## config.mk

```make
export PLATFORM = asap7
export DESIGN_NAME = sisc_ctrl_hs
export DESIGN_NICKNAME = d
export VERILOG_FILES = /design/src/rtl/sisc_ctrl_hs.sv
export SDC_FILE = /design/constraint.sdc
export NUM_CORES = 1
export LEC_CHECK = 0
export BUFFER_PORTS_ARGS = -buffer_cell BUFx2_ASAP7_75t_R
export CORE_MARGIN = 0.5
export CORE_UTILIZATION = 57
export CORNER = TC
export CTS_BUF_LIST = BUFx2_ASAP7_75t_R BUFx4_ASAP7_75t_R BUFx8_ASAP7_75t_R
export DETAILED_ROUTE_END_ITERATION = 10
export PLACE_DENSITY_LB_ADDON = 0.1
export RECOVER_POWER = 100
export SLEW_MARGIN = 10
export SYNTH_ARGS = -nofsm -noshare
export SYNTH_HDL_FRONTEND = slang
export SYNTH_SLANG_ARGS = --single-unit
```

## constraint.sdc

```tcl
# times in ps, capacitances in fF
create_clock -name clk -period 770 [get_ports clk]
set_input_delay 115.5 -clock clk [delete_from_list [all_inputs] [get_ports clk]]
set_output_delay 115.5 -clock clk [all_outputs]
set_load 0.5 [all_outputs]
```

## src/rtl/sisc_ctrl_hs.sv

```systemverilog
// sisc_ctrl_hs: multi-cycle SISC control FSM with a request/ready memory
// handshake, LOD/STR/SWP sequencing, wait-state timeout and sticky HALT.
module sisc_ctrl_hs #(
  parameter int          CCW      = 4,
  parameter int unsigned AM_IMM   = 8,
  parameter int unsigned WAIT_MAX = 15
) (
  input  logic           clk,
  input  logic           rst_f,
  input  logic [3:0]     opcode,
  input  logic [CCW-1:0] mm,
  input  logic [CCW-1:0] stat,
  input  logic           mem_rdy,
  output logic           rf_we,
  output logic           wb_sel,
  output logic           rb_sel,
  output logic           pc_sel,
  output logic           pc_write,
  output logic           pc_rst,
  output logic           ir_load,
  output logic           br_sel,
  output logic [1:0]     alu_op,
  output logic           mem_req,
  output logic           mm_sel,
  output logic           dm_we,
  output logic           halted,
  output logic           fault,
  output logic           illegal
);

  localparam logic [3:0] OP_NOOP = 4'd0;
  localparam logic [3:0] OP_LOD  = 4'd1;
  localparam logic [3:0] OP_STR  = 4'd2;
  localparam logic [3:0] OP_SWP  = 4'd3;
  localparam logic [3:0] OP_BRA  = 4'd4;
  localparam logic [3:0] OP_BRR  = 4'd5;
  localparam logic [3:0] OP_BNE  = 4'd6;
  localparam logic [3:0] OP_BNR  = 4'd7;
  localparam logic [3:0] OP_ALU  = 4'd8;
  localparam logic [3:0] OP_HLT  = 4'd15;

  // A zero WAIT_MAX would give a zero-width counter, so keep at least one bit.
  localparam int CNT_W = (WAIT_MAX > 0) ? $clog2(WAIT_MAX + 1) : 1;
  localparam logic [CNT_W-1:0] WAIT_LIM   = CNT_W'(WAIT_MAX);
  localparam logic [CCW-1:0]   IMM_MODE   = CCW'(AM_IMM);
  localparam bit               TIMEOUT_EN = (WAIT_MAX > 0);

  typedef enum logic [3:0] {
    START0  = 4'd0,
    START1  = 4'd1,
    FETCH   = 4'd2,
    DECODE  = 4'd3,
    EXECUTE = 4'd4,
    MEM     = 4'd5,
    WB      = 4'd6,
    WB2     = 4'd7,
    HALT    = 4'd8
  } state_t;

  state_t           state, state_next;
  logic [CNT_W-1:0] wait_cnt;
  logic             timeout;
  logic             cc_hit;
  logic             imm_mode;

  assign cc_hit   = |(stat & mm);
  assign imm_mode = (mm == IMM_MODE);

  // State register; reset parks the controller in START0.
  always_ff @(posedge clk or negedge rst_f) begin
    if (!rst_f) state <= START0;
    else        state <= state_next;
  end

  // Wait-state counter and sticky fault flag; a fresh count starts per state.
  always_ff @(posedge clk or negedge rst_f) begin
    if (!rst_f) begin
      wait_cnt <= '0;
      fault    <= 1'b0;
    end else begin
      if (state_next != state || mem_rdy) wait_cnt <= '0;
      else if (mem_req)                   wait_cnt <= wait_cnt + CNT_W'(1);
      if (timeout) fault <= 1'b1;
    end
  end

  // Next-state and datapath control decode from the current state and IR.
  always_comb begin
    state_next = state;
    rf_we      = 1'b0;
    wb_sel     = 1'b0;
    rb_sel     = 1'b0;
    pc_sel     = 1'b0;
    pc_write   = 1'b0;
    pc_rst     = 1'b0;
    ir_load    = 1'b0;
    br_sel     = 1'b0;
    alu_op     = 2'b00;
    mem_req    = 1'b0;
    mm_sel     = 1'b0;
    dm_we      = 1'b0;
    halted     = 1'b0;
    illegal    = 1'b0;
    timeout    = 1'b0;

    if (state == EXECUTE || state == MEM || state == WB || state == WB2) begin
      if (opcode == OP_ALU) alu_op = imm_mode ? 2'b01 : 2'b00;
      else                  alu_op = imm_mode ? 2'b11 : 2'b10;
    end

    case (state)
      START0: begin
        pc_rst     = 1'b1;
        state_next = START1;
      end
      START1: state_next = FETCH;
      FETCH: begin
        mem_req  = 1'b1;
        ir_load  = mem_rdy;
        pc_write = mem_rdy;
        if (mem_rdy) state_next = DECODE;
      end
      DECODE: begin
        case (opcode)
          OP_BRA: if (cc_hit) begin pc_write = 1'b1; pc_sel = 1'b1; end
          OP_BRR: begin
            br_sel = 1'b1;
            if (cc_hit) begin pc_write = 1'b1; pc_sel = 1'b1; end
          end
          OP_BNE: if (!cc_hit) begin pc_write = 1'b1; pc_sel = 1'b1; end
          OP_BNR: begin
            br_sel = 1'b1;
            if (!cc_hit) begin pc_write = 1'b1; pc_sel = 1'b1; end
          end
          OP_NOOP, OP_LOD, OP_STR, OP_SWP, OP_ALU, OP_HLT: ;
          default: illegal = 1'b1;
        endcase
        state_next = (opcode == OP_HLT) ? HALT : EXECUTE;
      end
      EXECUTE: state_next = MEM;
      MEM: begin
        if (opcode == OP_LOD || opcode == OP_STR) begin
          mem_req = 1'b1;
          mm_sel  = 1'b1;
          dm_we   = (opcode == OP_STR);
          if (mem_rdy) state_next = WB;
        end else begin
          state_next = WB;
        end
      end
      WB: begin
        state_next = FETCH;
        case (opcode)
          OP_ALU: rf_we = 1'b1;
          OP_LOD: begin rf_we = 1'b1; wb_sel = 1'b1; end
          OP_SWP: begin rf_we = 1'b1; state_next = WB2; end
          default: ;
        endcase
      end
      WB2: begin
        rf_we      = 1'b1;
        rb_sel     = 1'b1;
        state_next = FETCH;
      end
      HALT: halted = 1'b1;
      default: state_next = START0;
    endcase

    if (TIMEOUT_EN && mem_req && !mem_rdy && wait_cnt == WAIT_LIM) begin
      timeout    = 1'b1;
      state_next = HALT;
    end
  end

endmodule

```

## asap7_excerpts/config.mk

```make
# Some lines of asap7/config.mk
# A value set with ?= is a default, which the design's own settings replace.
export DONT_USE_CELLS          = *x1p*_ASAP7* *xp*_ASAP7*
export DONT_USE_CELLS          += SDF* ICG*
export IO_PLACER_H             ?= M4
export IO_PLACER_V             ?= M5
export MIN_ROUTING_LAYER       ?= M2
export MIN_CLK_ROUTING_LAYER   ?= M4
export MAX_ROUTING_LAYER       ?= M7
```

## asap7_excerpts/tech.lef

```lef
# Some lines of asap7/lef/asap7_tech_1x_201209.lef
LAYER M2
  TYPE ROUTING ;
  DIRECTION HORIZONTAL ;
  WIDTH 0.018 ;
  PITCH 0.045 0.036 ;
END M2
LAYER M3
  TYPE ROUTING ;
  DIRECTION VERTICAL ;
  PITCH 0.036 ;
  WIDTH 0.018 ;
END M3
LAYER M4
  TYPE ROUTING ;
  DIRECTION HORIZONTAL ;
  PITCH 0.048 ;
  WIDTH 0.024 ;
END M4
LAYER M5
  TYPE ROUTING ;
  DIRECTION VERTICAL ;
  PITCH 0.048 ;
  WIDTH 0.024 ;
END M5
LAYER M6
  TYPE ROUTING ;
  DIRECTION HORIZONTAL ;
  PITCH 0.064 ;
  WIDTH 0.032 ;
END M6
LAYER M7
  TYPE ROUTING ;
  DIRECTION VERTICAL ;
  PITCH 0.064 ;
  WIDTH 0.032 ;
  TYPE ROUTING ;
  DIRECTION VERTICAL ;
END M7
# Some lines of asap7/lef/asap7sc7p5t_28_R_1x_220121a.lef
SITE asap7sc7p5t
  CLASS CORE ;
  SIZE 0.054 BY 0.270 ;
END asap7sc7p5t
```

## asap7_excerpts/setRC.tcl

```tcl
# Some lines of asap7/setRC.tcl
# Resistance in kohm and capacitance in fF, per um of wire. Final timing uses extracted values instead.
set_layer_rc -layer M2 -resistance 4.62311E-02 -capacitance 1.84542E-01
set_layer_rc -layer M3 -resistance 3.63251E-02 -capacitance 1.53955E-01
set_layer_rc -layer M4 -resistance 2.03083E-02 -capacitance 1.89434E-01
set_layer_rc -layer M5 -resistance 1.93005E-02 -capacitance 1.71593E-01
set_layer_rc -layer M6 -resistance 1.18619E-02 -capacitance 1.76146E-01
set_layer_rc -layer M7 -resistance 1.25311E-02 -capacitance 1.47030E-01
set_wire_rc -signal -resistance 3.23151E-02 -capacitance 1.73323E-01
set_wire_rc -clock -resistance 5.13971E-02 -capacitance 1.44549E-01
```

## asap7_excerpts/cells.lib

```liberty
/* Excerpt of the cell library that the flow read, with its values unchanged. Cells: for some kinds
   of gate, the type with the most total area after synthesis (run 1). It also covers part of the
   worst setup path after synthesis (run 1). Some of that path's arcs have their delay table, with
   only the index points near the path's slews and loads. Where several tables fit an arc's edges,
   the slowest sets its delay; tables that set no delay on this path are left out. Units and nominal
   conditions, the same in each file, are given once. Everything else is left out. */
/* asap7/lib/NLDM/asap7sc7p5t_AO_RVT_TT_nldm_211120.lib.gz */
library (asap7sc7p5t_AO_RVT_TT_nldm_211120) {
  delay_model : table_lookup;
  capacitive_load_unit (1,ff);
  leakage_power_unit : "1pW";
  time_unit : "1ps";
  voltage_unit : "1V";
  nom_temperature : 25;
  nom_voltage : 0.7;
  operating_conditions (PVT_0P7V_25C) {
    process : 1;
    temperature : 25;
    voltage : 0.7;
  }
  lu_table_template (delay_template_7x7_x1) {
    variable_1 : input_net_transition;
    variable_2 : total_output_net_capacitance;
  }
  cell (AO221x1_ASAP7_75t_R) {
    area : 0.1458;
    pin (Y) {
      direction : output;
      function : "(A1 * A2) + (B1 * B2) + (C)";
      max_capacitance : 46.08;
      timing () {
        related_pin : "C";
        timing_sense : positive_unate;
        timing_type : combinational;
        when : "(A1 * !A2 * B1 * !B2)";
        cell_fall (delay_template_7x7_x1) {
          index_1 ("5, 10, 20");
          index_2 ("0.72, 1.44");
          values ( \
            "29.3357, 32.9187", \
            "30.5744, 34.1732", \
            "33.0316, 36.6469" \
          );
        }
      }
    }
    pin (A1) {
      direction : input;
      capacitance : 0.47191;
    }
    pin (A2) {
      direction : input;
      capacitance : 0.437606;
    }
    pin (B1) {
      direction : input;
      capacitance : 0.517836;
    }
    pin (B2) {
      direction : input;
      capacitance : 0.484954;
    }
    pin (C) {
      direction : input;
      capacitance : 0.481658;
    }
  }
  cell (AO22x1_ASAP7_75t_R) {
    area : 0.13122;
    pin (Y) {
      direction : output;
      function : "(A1 * A2) + (B1 * B2)";
      max_capacitance : 46.08;
      timing () {
        related_pin : "A1";
        timing_sense : positive_unate;
        timing_type : combinational;
        when : "(A2 * !B1 * B2)";
        cell_fall (delay_template_7x7_x1) {
          index_1 ("5, 10");
          index_2 ("0.72, 1.44");
          values ( \
            "25.182, 28.4891", \
            "26.6004, 29.9114" \
          );
        }
      }
    }
    pin (A1) {
      direction : input;
      capacitance : 0.373286;
    }
    pin (A2) {
      direction : input;
      capacitance : 0.408576;
    }
    pin (B1) {
      direction : input;
      capacitance : 0.396932;
    }
    pin (B2) {
      direction : input;
      capacitance : 0.423442;
    }
  }
}
/* asap7/lib/NLDM/asap7sc7p5t_INVBUF_RVT_TT_nldm_220122.lib.gz */
library (asap7sc7p5t_INVBUF_RVT_TT_nldm_211120) {
  cell (BUFx6f_ASAP7_75t_R) {
    area : 0.1458;
    leakage_power () {
      value : 409.272;
    }
    pin (Y) {
      direction : output;
      function : "A";
      max_capacitance : 184.32;
    }
    pin (A) {
      direction : input;
      capacitance : 1.20287;
    }
  }
}
/* asap7/lib/NLDM/asap7sc7p5t_SEQ_RVT_TT_nldm_220123.lib */
library (asap7sc7p5t_SEQ_RVT_TT_nldm_220123) {
  cell (DFFASRHQNx1_ASAP7_75t_R) {
    area : 0.37908;
    leakage_power () {
      value : 288.555;
    }
    pin (QN) {
      direction : output;
      function : "IQN";
      max_capacitance : 46.08;
    }
    pin (CLK) {
      direction : input;
      capacitance : 0.462899;
    }
    pin (D) {
      direction : input;
      capacitance : 0.561679;
    }
    pin (RESETN) {
      direction : input;
      capacitance : 0.73979;
    }
    pin (SETN) {
      direction : input;
      capacitance : 1.07945;
    }
    ff (IQN,IQNN) {
      clear : "!SETN";
      clocked_on : "CLK";
      next_state : "!D";
      preset : "!RESETN";
    }
  }
}
/* asap7/lib/NLDM/asap7sc7p5t_SIMPLE_RVT_TT_nldm_211120.lib.gz */
library (asap7sc7p5t_SIMPLE_RVT_TT_nldm_211120) {
  lu_table_template (delay_template_7x7_x1) {
    variable_1 : input_net_transition;
    variable_2 : total_output_net_capacitance;
  }
  cell (AND3x1_ASAP7_75t_R) {
    area : 0.08748;
    leakage_power () {
      value : 100.76;
    }
    pin (Y) {
      direction : output;
      function : "(A * B * C)";
      max_capacitance : 46.08;
    }
    pin (A) {
      direction : input;
      capacitance : 0.589755;
    }
    pin (B) {
      direction : input;
      capacitance : 0.553015;
    }
    pin (C) {
      direction : input;
      capacitance : 0.55229;
    }
  }
  cell (AND4x1_ASAP7_75t_R) {
    area : 0.10206;
    pin (Y) {
      direction : output;
      function : "(A * B * C * D)";
      max_capacitance : 46.08;
      timing () {
        related_pin : "C";
        timing_sense : positive_unate;
        timing_type : combinational;
        cell_rise (delay_template_7x7_x1) {
          index_1 ("5, 10");
          index_2 ("0.72, 1.44");
          values ( \
            "29.1227, 33.2844", \
            "30.149, 34.2981" \
          );
        }
      }
    }
    pin (A) {
      direction : input;
      capacitance : 0.59462;
    }
    pin (B) {
      direction : input;
      capacitance : 0.552521;
    }
    pin (C) {
      direction : input;
      capacitance : 0.549304;
    }
    pin (D) {
      direction : input;
      capacitance : 0.567779;
    }
  }
  cell (OR2x2_ASAP7_75t_R) {
    area : 0.08748;
    pin (Y) {
      direction : output;
      function : "(A) + (B)";
      max_capacitance : 92.16;
      timing () {
        related_pin : "A";
        timing_sense : positive_unate;
        timing_type : combinational;
        cell_rise (delay_template_7x7_x1) {
          index_1 ("5, 10, 20");
          index_2 ("1.44, 2.88");
          values ( \
            "18.6901, 22.0981", \
            "20.4722, 23.8963", \
            "23.8738, 27.2537" \
          );
        }
      }
    }
    pin (A) {
      direction : input;
      capacitance : 0.506717;
    }
    pin (B) {
      direction : input;
      capacitance : 0.520764;
    }
  }
  cell (OR3x1_ASAP7_75t_R) {
    area : 0.08748;
    leakage_power () {
      value : 98.7865;
    }
    pin (Y) {
      direction : output;
      function : "(A) + (B) + (C)";
      max_capacitance : 46.08;
    }
    pin (A) {
      direction : input;
      capacitance : 0.591509;
    }
    pin (B) {
      direction : input;
      capacitance : 0.553062;
    }
    pin (C) {
      direction : input;
      capacitance : 0.553348;
    }
  }
  cell (XNOR2x2_ASAP7_75t_R) {
    area : 0.16038;
    pin (Y) {
      direction : output;
      function : "(A * B) + (!A * !B)";
      max_capacitance : 92.16;
      timing () {
        related_pin : "B";
        timing_sense : negative_unate;
        timing_type : combinational;
        when : "!A";
        cell_rise (delay_template_7x7_x1) {
          index_1 ("5, 10, 20, 40");
          index_2 ("1.44, 2.88");
          values ( \
            "28.2009, 31.5034", \
            "29.7374, 33.0178", \
            "32.7222, 36.0274", \
            "37.669, 40.9712" \
          );
        }
      }
    }
    pin (A) {
      direction : input;
      capacitance : 0.972655;
    }
    pin (B) {
      direction : input;
      capacitance : 0.940348;
    }
  }
}
```

Cells and area after synthesis (run 1), for the excerpt's cell types
cells by type
  cell type         count  area (µm²)
  DFFASRHQNx1       9      3.412
  AND3x1            9      0.787
  BUFx6f            5      0.729
  AND4x1            7      0.714
  OR3x1             8      0.700
  OR2x2             4      0.350
  XNOR2x2           2      0.321
  AO221x1           2      0.292
  AO22x1            1      0.131
  other types (23)  60     5.380
  all cells         107    12.816

Cell delays on the worst setup path before layout (run 1)
Ideal clock, no wire load.

launch
  kind = input-to-output
  input arrival = 115.5 ps

arc by arc
  cell type  pins     edge in and out  slew at the input (ps)  fanout  load capacitance (fF)  arc delay (ps)  arrival at the output (ps)
  AO22x1     A1 -> Y  fall -> fall     0.0                     1       0.48                   22.7            138.2
  AO221x1    C -> Y   fall -> fall     9.7                     1       0.84                   31.1            169.3
  XNOR2x2    B -> Y   fall -> rise     13.0                    1       0.55                   28.6            197.9
  AND4x1     C -> Y   rise -> rise     8.8                     2       1.00                   31.5            229.4
  OR2x2      A -> Y   rise -> rise     17.2                    1       0.50                   20.7            250.1

end of the path
  data arrival time = 250.1 ps
  required time = 654.5 ps
  setup slack = 404.4 ps

==> reports/qor.yml, run 1 <==
status: "completed"
fin_tns_setup_ps: 0
cts-buffers-inserted: 3
grt_use_m2_pct: 20.33
cp_data_arrival_time_ps: 297
netlist_instances: 107
finalNetCount: 158
finalCriticalPeriod_ps: 412.1
finalHoldViolations: 0
end_kind: "primary output"
dr.pass1.iters: 2
start_util_pct: 59.43
r2r_slack_ps: 441
start_kind: "register"
die-width_um: 5.741
drive_gt1_share_pct: 42.25
synth_ff_type: "DFFASRHQNx1"
slew_headroom_pct: 70.22
finish.utilization_pct: 72.55
overflow: 0
powerDensity_mw_per_mm2: 4870
wl_um: 246
min_to: "fault"
ys_seq_area_share_pct: 26.62
insertion_delay_ps: 39
path_clk_slew_ps: 17
maxSlewViolCount: 0
final-setup-viol-count: 0
rsz0062_at_grt: "no"
grt_pass1_wl_um: 420
worst_pin_slew_ps: 95.31
coreArea_um2: 21.56
busiest_layer: "M2"
critical_path_class: "reg -> out"
area_growth_pct: 22.07
syn_area_per_cell_um2: 0.1198
ctsResizeCount: 0
ys_types: 32
ios: 31
vias: 1123
ir_drop_mv: 1.847
cp_data_required_time_ps: 655
grtUsagem4_pct: 4.551
grt_pass1_vias: 1095
cts_hold_buf: 0
viasPerCell: 6.381
gp_congestion: 0.5148
async_flop_share_pct: 100.0
finalClockSkew_ps: 2.088
cp_max_fo: 11
synth_seq_cells: 9
worstHoldPathCells: 1
antenna_cells: 0
cts_setup_buffers: 0
grt_max_degree: 12
netlist_area_um2: 12.82
ant_nets: 0
clockRootBuffer: "BUFx2"
placed_cells_incl_taps: 172
finalCritPeriodShare_pct: 53.52
grtUsagem3_pct: 19.98
cts_buffer_depth: 2
cts_tree: "done"
p_leak_nw: 11.80
stdcell_count: 176
reg2reg_to: "wait_cnt[1]"
clock.fmax_ghz: 2.427
cts.sink_count: 9
drv_cap: 0
synth_warnings: 1
reg2reg_from: "state[1]"
route.detailed.drc: 0
drt-initial-drc-count: 20
die_h_um: 5.741
dieArea_um2: 32.96
ff2ff_path_depth: 6
fill_cells: 150
hpwl_um: 197.4
track_usage_pct: 9.767
hold_start: "fault"
hp-class: "reg -> reg"
cts_htree_levels: 1
core.rowCount: 17
wire_per_inst_um: 1.398
portBuffers: 30
worst max path at each step:
stage	from	to	slack (ps)	cells past startpoint
finish	state[1]	pc_write	358	5
global route	state[1]	pc_write	351	5
CTS	mm[1]	pc_write	367	7
detailed placement	mm[1]	pc_write	367	7
global placement	mm[1]	pc_write	369	7
floorplan	mm[1]	pc_write	404	5
cell usage in the layout (no fill, tap or decap), drive strengths merged, types with 5 or more instances in the layout:
cell | Yosys | routed
AND2 | 10 | 10
DFFASRHQN | 9 | 9
TIEHI | 1 | 9
NAND2 | 5 | 5
INV | 16 | 16
BUF | 7 | 34
AND4 | 10 | 10
OR3 | 8 | 8
AND3 | 10 | 10
routing by layer:
metal | part of all wire, % | vias to the layer above | wire length (um)
M7 | 0 | - | 0
M2 | 37 | 586 | 91
M5 | 3.7 | 0 | 9
M1 | - | 429 | -
M6 | 0 | 0 | 0
M3 | 48 | 89 | 118
M4 | 11 | 19 | 27
cells in the mapped netlist, types with 3 or more instances:
| library cell | instances | share of area (%) |
|---|---|---|
| AND2x2 | 8 | 5.5 |
| AND3x1 | 9 | 6.1 |
| DFFASRHQNx1 | 9 | 27 |
| AND4x1 | 7 | 5.6 |
| INVx1 | 14 | 4.8 |
| OR2x2 | 4 | 2.7 |
| BUFx6f | 5 | 5.7 |
| NOR2x1 | 4 | 2.7 |
| OR3x1 | 8 | 5.5 |
| AND4x2 | 3 | 2.7 |
| NAND2x1 | 5 | 3.4 |
state kept, by name (all words and copies together), names as in the netlist:
name	cells
fault	1
wait_cnt	4
state	4
logic make-up after synthesis:
group | share of synthesized area (%)
buffers and inverters | 12.74
AO/OA/AOI/OAI | 14.45
other | 0.3413
flip-flops | 26.62
AND/OR/NAND/NOR | 40.73
XOR/XNOR | 5.119
power by group:
group	internal (mW)	total (mW)	switching, mW
clock	0.00524	0.00991	0.00467
combinational	0.0244	0.0444	0.0200
sequential	0.0145	0.0218	0.00734
total	0.0442	0.0762	0.0320
area by class of cell:
| type | instances | area (um2) | share of cell area [%] |
|---|---|---|---|
| Sequential cell | 9 | 3.412 | 21.81 |
| Multi-Input combinational cell | 74 | 7.640 | 48.84 |
| Timing Repair Buffer | 30 | 2.187 | 13.98 |
| Inverter | 16 | 0.7290 | 4.660 |
| Tie cell | 9 | 0.3937 | 2.516 |
| Clock buffer | 4 | 0.2916 | 1.864 |
| Tap cell | 34 | 0.9914 | 6.337 |
metrics by stage:
| stage | setup slack (ps) | hold slack (ps) | power, mW | cell area (um2) |
|---|---|---|---|---|
| after CTS | 366.7 | 56.23 | 0.07656 | 15.73 |
| after global routing | 350.9 | 57.41 | 0.07893 | 15.64 |
| after global placement | 368.6 | 55.89 | 0.06617 | 15.44 |
| after detailed placement | 366.7 | 56.35 | 0.06672 | 15.44 |
| final | 357.9 | 56.07 | 0.07619 | 15.64 |
| after floorplan | 404.4 | 53.90 | 0.06242 | 13.17 |
worst max-delay path, cell delays in order (launching register included):
cell         delay [ps]
DFFASRHQNx1          97
INVx1                28
AND4x1               54
AND4x1               39
OR2x2                21
BUFx2                16
Power figures use the tool's default switching activity.
==> run 2: changes to the inputs <==
--- a/config.mk
+++ b/config.mk
@@ -7,7 +7,7 @@
 export LEC_CHECK = 0
 export BUFFER_PORTS_ARGS = -buffer_cell BUFx2_ASAP7_75t_R
 export CORE_MARGIN = 0.5
-export CORE_UTILIZATION = 57
+export CORE_UTILIZATION = 48
 export CORNER = TC
 export CTS_BUF_LIST = BUFx2_ASAP7_75t_R BUFx4_ASAP7_75t_R BUFx8_ASAP7_75t_R
 export DETAILED_ROUTE_END_ITERATION = 10
==> constraint.sdc (replaced) <==
# times in ps, capacitances in fF
create_clock -name clk -period 330 [get_ports clk]
set_input_delay 49.5 -clock clk [delete_from_list [all_inputs] [get_ports clk]]
set_output_delay 49.5 -clock clk [all_outputs]
set_load 0.5 [all_outputs]
==> run 2 against run 1 <==
Effect of this change: sequential share of layout area down 0.67 points; clock power increased by 140%; clock-buffer cell count unchanged; global-route usage shrank 0.85 points; hold slack worse by 51 ps; sequential power is 99% higher; die area is 15% higher; flip-flop and latch count unchanged; non-clock buffer count grew 5; first-iteration DRC count rose by 60%.
==> reports/qor.yml, run 2 (synthesis results as in run 1) <==
wl_um: 252
worst_pin_slew_ps: 59.29
grt_pass1_wl_um: 407
finalNetCount: 163
cp_slowest_cell: "DFFASRHQNx1"
gp_congestion: 0.4876
layout_common_cells: "BUFx2 (35), INVx1 (14), AND3x1 (10)"
critical_path_class: "reg -> out"
routed-wl-m4_um: 21
drv_cap: 0
grt_pass1_vias: 997
wire_per_inst_um: 1.377
finalCritPeriodShare_pct: 96.65
ir_drop_mv: 5.599
portBuffers: 30
ctsResizeCount: 0
reg2reg_from: "state[0]"
slew_headroom_pct: 81.47
die-width_um: 6.167
post_dp_cell_area_um2: 15.67
track_usage_pct: 8.915
cts_hold_buf: 0
cts.sink_count: 9
finalCriticalPeriod_ps: 319.0
finalHoldViolations: 0
routed.top_layer: "M5"
cts_buffer_depth: 2
insertion_delay_ps: 39
finalClockSkew_ps: 1.985
vias: 1109
layout_commonest_cell: "BUFx2"
die_h_um: 6.167
cp_cell_sequence: "BUFx2 -> AND2x2 -> AND3x1 -> AND2x2 -> OR2x2 -> BUFx2"
overflow: 0
hp-class: "in -> async"
area_growth_pct: 25.94
cts_htree_levels: 1
fin_tns_setup_ps: 0
cpPeakStageDelay_ps: 75
reg_top3: "state (4), wait_cnt (4), fault (1)"
drt-initial-drc-count: 32
path_clk_slew_ps: 18
grt_max_degree: 11
power.total_mw: 0.1857
wl_m3_um: 117
hpwl_um: 197
cp_max_fo: 5
clockRootBuffer: "BUFx2"
r2r_slack_ps: 13
ff2ff_path_depth: 7
dieArea_um2: 38.03
cp_data_arrival_time_ps: 269
end_kind: "primary output"
maxSlewViolCount: 0
stdcell_area_um2: 16.14
ios: 31
status: "completed"
reg2reg_to: "wait_cnt[2]"
cp_data_required_time_ps: 281
route.detailed.drc: 0
cts_setup_buffers: 1
coreArea_um2: 24.67
powerDensity_mw_per_mm2: 11510
final-setup-viol-count: 0
ant_nets: 0
cts_tree: "done"
rsz0062_at_grt: "no"
p_leak_nw: 12.48
start_kind: "register"
drt-m2-wl_um: 98
viasPerCell: 6.060
clock.fmax_ghz: 3.135
cts-buffers-inserted: 3
antenna_cells: 0
dr.pass1.iters: 4
core.rowCount: 18
start_util_pct: 51.95
drive_gt1_share_pct: 44.90
## run 2: per-stage QoR
stage / setup WS (ps) / cells / hold slack, ps / util (%)
3_3_place_gp: 33.55 / 176 / 51.27 / 63.53
3_5_place_dp: 29.50 / 176 / 51.22 / 63.53
2_1_floorplan: 36.23 / 115 / 28.34 / -
6_report: 11.04 / 183 / 5.385 / 65.43
4_1_cts: 7.924 / 181 / 5.567 / 65.07
5_1_grt: 0.8012 / 183 / 3.228 / 65.43
## run 2: area by class of cell
type,instances,area (um2)
Clock buffer,4,0.2916
Sequential cell,9,3.412
Multi-Input combinational cell,74,7.655
Tie cell,9,0.3937
Inverter,16,0.7290
Tap cell,36,1.050
Fill cell,167,8.529
Timing Repair Buffer,35,2.610
## run 2: worst max-delay path: cells and delay by family, from the launching register on
family	cells	cell delay [ps]
buf+inv	2	47
simple gates	4	107
flops	1	75
## run 2: metal layers
metal	vias up	track usage [%]
M1	438	-
M7	-	0
M4	26	3.195
M2	578	21.99
M6	0	0
M5	0	4.024
M3	67	15.22
## run 2: worst max path at each step
| stage | start | to |
|---|---|---|
| final | state[0] | pc_write |
| after global routing | state[0] | pc_write |
| after CTS | state[0] | pc_write |
| after detailed placement | state[2] | wait_cnt[1] |
| after global placement | state[0] | wait_cnt[1] |
| after floorplan | state[2] | wait_cnt[1] |
## run 2: power by group
| part | leakage [nW] | internal (mW) | total, mW | switching (mW) |
|---|---|---|---|---|
| sequential | 1.43 | 0.0338 | 0.0433 | 0.00954 |
| clock | 0.273 | 0.0122 | 0.0238 | 0.0116 |
| combinational | 10.8 | 0.0635 | 0.119 | 0.0551 |
| total | 12.5 | 0.110 | 0.186 | 0.0762 |
